File: config.mk
export PLATFORM = ihp-sg13g2
export DESIGN_NAME = multi_servo_ctrl
export DESIGN_NICKNAME = d
export VERILOG_FILES = /design/src/rtl/servo_pkg.sv /design/src/rtl/servo_pwm_ch.sv /design/src/rtl/multi_servo_ctrl.sv
export SDC_FILE = /design/constraint.sdc
export NUM_CORES = 1
export LEC_CHECK = 0
export BUFFER_PORTS_ARGS = -buffer_cell sg13g2_buf_2
export CAP_MARGIN = 20
export CORE_MARGIN = 20
export CORE_UTILIZATION = 45
export CTS_BUF_LIST = sg13g2_buf_16
export DETAILED_ROUTE_END_ITERATION = 7
export PLACE_DENSITY = 0.63
export SLEW_MARGIN = 20
export SYNTH_ARGS = -nofsm -noshare
export SYNTH_HDL_FRONTEND = slang
export SYNTH_SLANG_ARGS = --single-unit
File: constraint.sdc
create_clock -name clk -period 2.4 [get_ports clk]
set_input_delay 0.48 -clock clk [delete_from_list [all_inputs] [get_ports clk]]
set_output_delay 0.48 -clock clk [all_outputs]
set_load 0.02 [all_outputs]
File: src/rtl/servo_pkg.sv
// Shared types and saturating helpers for the multi-channel servo controller.
package servo_pkg;

    typedef enum logic [1:0] {
        HOLD     = 2'd0,
        ABSOLUTE = 2'd1,
        VELOCITY = 2'd2
    } servo_mode_t;

    typedef enum logic {
        IDLE   = 1'b0,
        UPDATE = 1'b1
    } upd_state_t;

    function automatic int clamp_int(input int v, input int lo, input int hi);
        if (v < lo) return lo;
        if (v > hi) return hi;
        return v;
    endfunction

    // Wide intermediate sum so an out-of-range step saturates instead of wrapping.
    function automatic int sat_add(input int pos, input int step, input int lo, input int hi);
        return clamp_int(pos + step, lo, hi);
    endfunction

endpackage

File: src/rtl/servo_pwm_ch.sv
// One PWM channel: pulse width is latched at the start of each period and compared
// against the shared period counter, so position changes never glitch a live pulse.
module servo_pwm_ch
    import servo_pkg::*;
#(
    parameter int CNT_W     = 11,
    parameter int POS_W     = 8,
    parameter int MIN_PULSE = 50,
    parameter int POS_INIT  = 100
) (
    input  logic             clk,
    input  logic             reset,
    input  logic [CNT_W-1:0] i_period_cnt,
    input  logic             i_period_start,
    input  logic [POS_W-1:0] i_pos,
    input  logic             i_en,
    output logic             o_servo
);

    logic [CNT_W-1:0] r_pw;
    logic             r_servo;

    always_ff @(posedge clk or posedge reset) begin
        if (reset) begin
            r_pw    <= CNT_W'(MIN_PULSE + POS_INIT);
            r_servo <= 1'b0;
        end else begin
            if (i_period_start) begin
                r_pw <= CNT_W'(MIN_PULSE) + CNT_W'(i_pos);
            end
            r_servo <= i_en && (i_period_cnt < r_pw);
        end
    end

    assign o_servo = r_servo;

endmodule

File: src/rtl/multi_servo_ctrl.sv
// N-channel hobby-servo controller: shared prescaler/period counter, per-channel PWM,
// and a sequential engine that moves each channel's position once per PWM period.
module multi_servo_ctrl
    import servo_pkg::*;
#(
    parameter int N_CH      = 2,
    parameter int POS_W     = 8,
    parameter int ADC_W     = 8,
    parameter int CLK_DIV   = 250,
    parameter int PERIOD    = 2000,
    parameter int MIN_PULSE = 50,
    parameter int POS_MIN   = 0,
    parameter int POS_MAX   = 200,
    parameter int POS_INIT  = 100,
    parameter int CENTER    = 'h26,
    parameter int DEADBAND  = 4,
    parameter int VEL_SHIFT = 4,
    parameter int MAX_STEP  = 8
) (
    input  logic                   clk,
    input  logic                   reset,
    input  logic                   en,
    input  logic [2*N_CH-1:0]      mode,
    input  logic [ADC_W*N_CH-1:0]  joy,
    input  logic [N_CH-1:0]        joy_valid,
    input  logic [POS_W*N_CH-1:0]  target,
    input  logic [N_CH-1:0]        target_we,
    output logic [N_CH-1:0]        servo,
    output logic [POS_W*N_CH-1:0]  pos_out,
    output logic [N_CH-1:0]        at_limit,
    output logic                   period_start
);

    localparam int PRE_W = (CLK_DIV > 1) ? $clog2(CLK_DIV) : 1;
    localparam int CNT_W = $clog2(PERIOD + 1);
    localparam int IDX_W = (N_CH > 1) ? $clog2(N_CH) : 1;

    logic [PRE_W-1:0] r_presc;
    logic [CNT_W-1:0] r_pcnt;
    logic             r_pstart;
    upd_state_t       r_state, w_next_state;
    logic [IDX_W-1:0] r_idx, w_next_idx;
    logic [POS_W-1:0] r_pos [N_CH];
    logic [POS_W-1:0] r_tgt [N_CH];
    logic [ADC_W-1:0] r_joy [N_CH];
    logic [N_CH-1:0]  r_atlim;

    servo_mode_t      w_mode;
    int               w_ch;
    int               w_off;
    int               w_mag;
    int               w_step;
    logic [POS_W-1:0] w_new_pos;

    // period_start is registered so it is low out of reset and fires when the counters land on 0/0.
    always_ff @(posedge clk or posedge reset) begin
        if (reset) begin
            r_presc  <= '0;
            r_pcnt   <= '0;
            r_pstart <= 1'b0;
        end else begin
            if (r_presc == PRE_W'(CLK_DIV - 1)) begin
                r_presc <= '0;
                r_pcnt  <= (r_pcnt == CNT_W'(PERIOD - 1)) ? '0 : r_pcnt + CNT_W'(1);
            end else begin
                r_presc <= r_presc + PRE_W'(1);
            end
            r_pstart <= (r_presc == PRE_W'(CLK_DIV - 1)) && (r_pcnt == CNT_W'(PERIOD - 1));
        end
    end

    always_ff @(posedge clk or posedge reset) begin
        if (reset) begin
            r_state <= IDLE;
            r_idx   <= '0;
        end else begin
            r_state <= w_next_state;
            r_idx   <= w_next_idx;
        end
    end

    always_comb begin
        w_next_state = r_state;
        w_next_idx   = r_idx;
        case (r_state)
            IDLE: begin
                if (r_pstart) begin
                    w_next_state = UPDATE;
                    w_next_idx   = '0;
                end
            end
            UPDATE: begin
                if (r_idx == IDX_W'(N_CH - 1)) begin
                    w_next_state = IDLE;
                    w_next_idx   = '0;
                end else begin
                    w_next_idx = r_idx + IDX_W'(1);
                end
            end
            default: w_next_state = IDLE;
        endcase
    end

    assign w_ch = int'(r_idx);

    // The joystick magnitude is shifted rather than the signed value, so the step
    // rounds toward zero and both stick directions move at the same rate.
    always_comb begin
        w_mode = servo_mode_t'(mode[2*w_ch +: 2]);
        w_off  = int'(r_joy[r_idx]) - CENTER;
        w_mag  = 0;
        w_step = 0;
        case (w_mode)
            ABSOLUTE: begin
                w_step = clamp_int(int'(r_tgt[r_idx]) - int'(r_pos[r_idx]), -MAX_STEP, MAX_STEP);
            end
            VELOCITY: begin
                w_mag = (w_off < 0) ? -w_off : w_off;
                if (w_mag > DEADBAND) begin
                    w_mag = w_mag >> VEL_SHIFT;
                    if (w_mag == 0) begin
                        w_mag = 1;
                    end
                    w_step = clamp_int((w_off < 0) ? -w_mag : w_mag, -MAX_STEP, MAX_STEP);
                end
            end
            default: w_step = 0;
        endcase
        w_new_pos = POS_W'(sat_add(int'(r_pos[r_idx]), w_step, POS_MIN, POS_MAX));
    end

    always_ff @(posedge clk or posedge reset) begin
        if (reset) begin
            for (int i = 0; i < N_CH; i++) begin
                r_pos[i] <= POS_W'(POS_INIT);
                r_tgt[i] <= POS_W'(POS_INIT);
                r_joy[i] <= ADC_W'(CENTER);
            end
            r_atlim <= '0;
        end else begin
            for (int i = 0; i < N_CH; i++) begin
                if (target_we[i]) begin
                    r_tgt[i] <= POS_W'(clamp_int(int'(target[i*POS_W +: POS_W]), POS_MIN, POS_MAX));
                end
                if (joy_valid[i]) begin
                    r_joy[i] <= joy[i*ADC_W +: ADC_W];
                end
                if ((r_state == UPDATE) && en && (r_idx == IDX_W'(i))) begin
                    r_pos[i] <= w_new_pos;
                end
                r_atlim[i] <= (r_pos[i] == POS_W'(POS_MIN)) || (r_pos[i] == POS_W'(POS_MAX));
            end
        end
    end

    assign period_start = r_pstart;
    assign at_limit     = r_atlim;

    for (genvar g = 0; g < N_CH; g++) begin : g_ch
        assign pos_out[g*POS_W +: POS_W] = r_pos[g];

        servo_pwm_ch #(
            .CNT_W     (CNT_W),
            .POS_W     (POS_W),
            .MIN_PULSE (MIN_PULSE),
            .POS_INIT  (POS_INIT)
        ) u_pwm (
            .clk            (clk),
            .reset          (reset),
            .i_period_cnt   (r_pcnt),
            .i_period_start (r_pstart),
            .i_pos          (r_pos[g]),
            .i_en           (en),
            .o_servo        (servo[g])
        );
    end

endmodule

==> impl_metrics.yaml <==
yosys:
  synth_top_cell_by_area: "dfrbpq_1"
  synth_seq_cells: 92
  synth_xor_area_frac: 0.0662
  muxShareOfSynthArea: 0.0731
  synth_cells: 751
  synth-compound-area-share: 0.166
  ys_types: 36
  synth_top_flop_cell: "dfrbpq_1"
  yosysSeqAreaShare: 0.403
  yosys.cell_count.top_type: "dfrbpq_1"
  yosys.area.top_type_share: 0.403
  synth.avg_cell_area_sq_um: 14.9
  synth_comb_area_leader: "simple AND/OR/NAND/NOR gates"
  synth_nets: 794
  netlist_top_cells_area: "dfrbpq_1 (40%), mux2_1 (7.1%), nor2_1 (5.3%), o21ai_1 (4.9%), a21oi_1 (4.4%)"
  synth.cell_area_sq_mm: 0.0112
  yosys_warnings: 1
  synthTopCellsByCount: "dfrbpq_1 (92), nor2_1 (82), o21ai_1 (61)"
  yosys.area_share.simple: 0.218
drt:
  drtAntennaViolNets: 0
  drt-total-wl_um: 25100
  via_per_inst: 6.04
  routed-via-count: 6128
  dr.pass1.iters: 5
  wl_per_cell_um: 24.7
  first_iter_violations: 355
  drc: 0
setup_path:
  worstSetupEndpointType: "flip-flop"
  startpoint: "r_idx$_DFFE_PP0P_"
  r2r_start: "r_idx$_DFFE_PP0P_"
  crit_path_top_delay_cell: "dfrbpq_2"
  critPathLaunchType: "flip-flop"
  path_cells: "buf_8 > mux2_2 > a221oi_1 > buf_1 > and2_2 > buf_1 > a21o_1 > a21o_1 > nand4_1 > a22oi_1 > buf_2 > nand3_1 > a22oi_1 > o21ai_1 > buf_2 > buf_1 > nor4_2 > buf_2 > nor4_2 > buf_1 > a22oi_1"
  critical-path-top-delay-family: "compound AO/OA/AOI/OAI gates"
  crit_fanout: 4
  cp_slowest_stage_delay_ns: 0.21
  cp_num_buf_inv: 8
  cp.arrival_ns: 2.91
  cp.required_ns: 2.48
  worstSetupPathType: "reg2reg"
  crit_top_cell: "buf_1"
  reg2reg_setup_slack_ns: -0.43
floorplan:
  taps: 0
  core_area_sq_mm: 0.0244
  chipWidth_um: 198
  rows: 41
  io_pins: 64
  start_util: 0.459
  die_height_um: 198
  dieArea_sq_mm: 0.0391
min_path:
  hold_class: "reg2reg"
  hold_start: "r_pcnt[3]$_DFFE_PP0P_"
placement:
  place_congestion: 0.530
  placed_cell_area_sq_mm: 0.0126
  dp_hpwl_um: 19600
  dp.cells: 951
  io_buffers: 63
  pre_cts_slack_ns: -0.421
finish:
  nets: 1055
  utilization: 0.571
  drive_gt1_frac: 0.153
  antenna_cells: 0
  area_delta_synth_final_pct: 24.5
  final_cells: 1014
  design_area_sq_mm: 0.0139
power:
  ir_worst_vdd_mv: 4.83
  power_mw: 4.04
  pwr_density_cell_mw_per_mm2: 290
  power_leakage_nw: 732
grt:
  track_usage: 0.0847
  grt_first_pass_wirelength_um: 38400
  grt_pass1_vias: 5876
  overflow: 0
  grt_max_degree: 17
  antenna_found_initial: 0
outcome:
  violations: "fanout limit, setup timing"
  status: "finished, violations left"
clocking:
  htree_levels: 4
  cts_buffer_depth: 2
  clk_latency_ns: 0.22
  cts_tree: "done"
  root_buffer: "buf_16"
  cts.sinks: 92
  clk_pin_slew_ns: 0.03
  holdBufCountCts: 0
  cts_made_buffers: 17
sta:
  final_min_period_over_clock_period: 1.18
  drv_fanout: 1
  report.final.setup_viol: 16
  hold_viol_final: 0
  fin_ws_ns: -0.429
  fin_hold_ws_ns: 0.280
  period_minus_slack_ns: 2.83
  relSlewSlack: 0.828
  rsz0062_at_grt: "yes"
  max_freq_mhz: 354
  fin_worst_skew_ns: 0.00404
  max_slew.worst_pin.slew_ns: 0.430
  setup-tns-final_ns: -5.94
  slew_violations: 0
job:
  maxCapViolCount: 0
area by class of cell:
class / count / area [sq um]
inverters: 52 / 296
clock inverters: 4 / 21.8
flip-flops and latches: 92 / 4510
clock buffers: 17 / 771
fillers: 1387 / 10500
multi-input cells: 557 / 5950
repair buffers: 292 / 2370
worst register-to-register path: stages, from the launching register on:
cell      delay (ns)
dfrbpq_2        0.21
buf_8           0.08
mux2_2          0.20
a221oi_1        0.15
buf_1           0.12
and2_2          0.12
buf_1           0.08
a21o_1          0.12
a21o_1          0.12
nand4_1         0.10
a22oi_1         0.18
buf_2           0.13
nand3_1         0.16
a22oi_1         0.18
o21ai_1         0.09
buf_2           0.10
buf_1           0.08
nor4_2          0.16
buf_2           0.13
nor4_2          0.05
buf_1           0.08
a22oi_1         0.08
cell usage in the layout (no fill, tap or decap), drive strengths merged, types with 23 or more instances in the layout:
cell / synthesis / layout
a21oi: 57 / 57
a22oi: 29 / 29
buf: 50 / 309
dfrbpq: 92 / 92
inv: 52 / 56
mux2: 45 / 45
nand2: 56 / 56
nand2b: 25 / 25
nand3: 23 / 23
nor2: 82 / 82
o21ai: 61 / 61
xnor2: 32 / 32
path summary, 6_finish.rpt:
kind                                           end  cells past startpoint
max                        pos_out[13]$_DFFE_PP1P_                     21
max reg2reg                pos_out[13]$_DFFE_PP1P_                     21
min in group asynchronous     r_tgt[6]$_DFFE_PP1P_                      2
min                          r_pcnt[3]$_DFFE_PP0P_                      1
max in group asynchronous    r_pcnt[7]$_DFFE_PP0P_                      5
min reg2reg                  r_pcnt[3]$_DFFE_PP0P_                      1
sequential cells by signal (all words and copies together), names as in the netlist:
name / cells
r_joy: 16
at_limit: 2
r_pcnt: 11
period_start: 1
g_ch.u_pwm.r_pw: 18
r_presc: 8
g_ch.u_pwm.o_servo: 2
r_idx: 1
r_tgt: 16
r_state: 1
pos_out: 16
metal layers:
metal   global-route usage  vias up  routed length [um]
Metal5                   0        -                  64
Metal1                   -     3161                   -
Metal2               0.223     2737               13500
Metal4             0.00217        6                1350
Metal3               0.125      224               10100
where the power goes:
part           total [mW]  switching [mW]  internal (mW)
Combinational       0.407           0.214          0.193
Sequential           2.13          0.0260           2.10
Clock                1.51           0.481           1.03
cell families after synthesis:
| logic type | after synthesis |
|---|---|
| AND/OR/NAND/NOR | 280 |
| AO/OA/AOI/OAI | 181 |
| buffers and inverters | 102 |
| flip-flops | 92 |
| XOR/XNOR | 51 |
| multiplexers | 45 |
timing repair:
| item | CTS | global route |
|---|---|---|
| pin swaps | 38 | 36 |
| hold endpoints to repair | 0 | 0 |
| gates resized for setup | 27 | 23 |
| endpoints found under the setup margin | 16 | 16 |
| setup buffers | 20 | 26 |
Power figures use the tool's default switching activity.
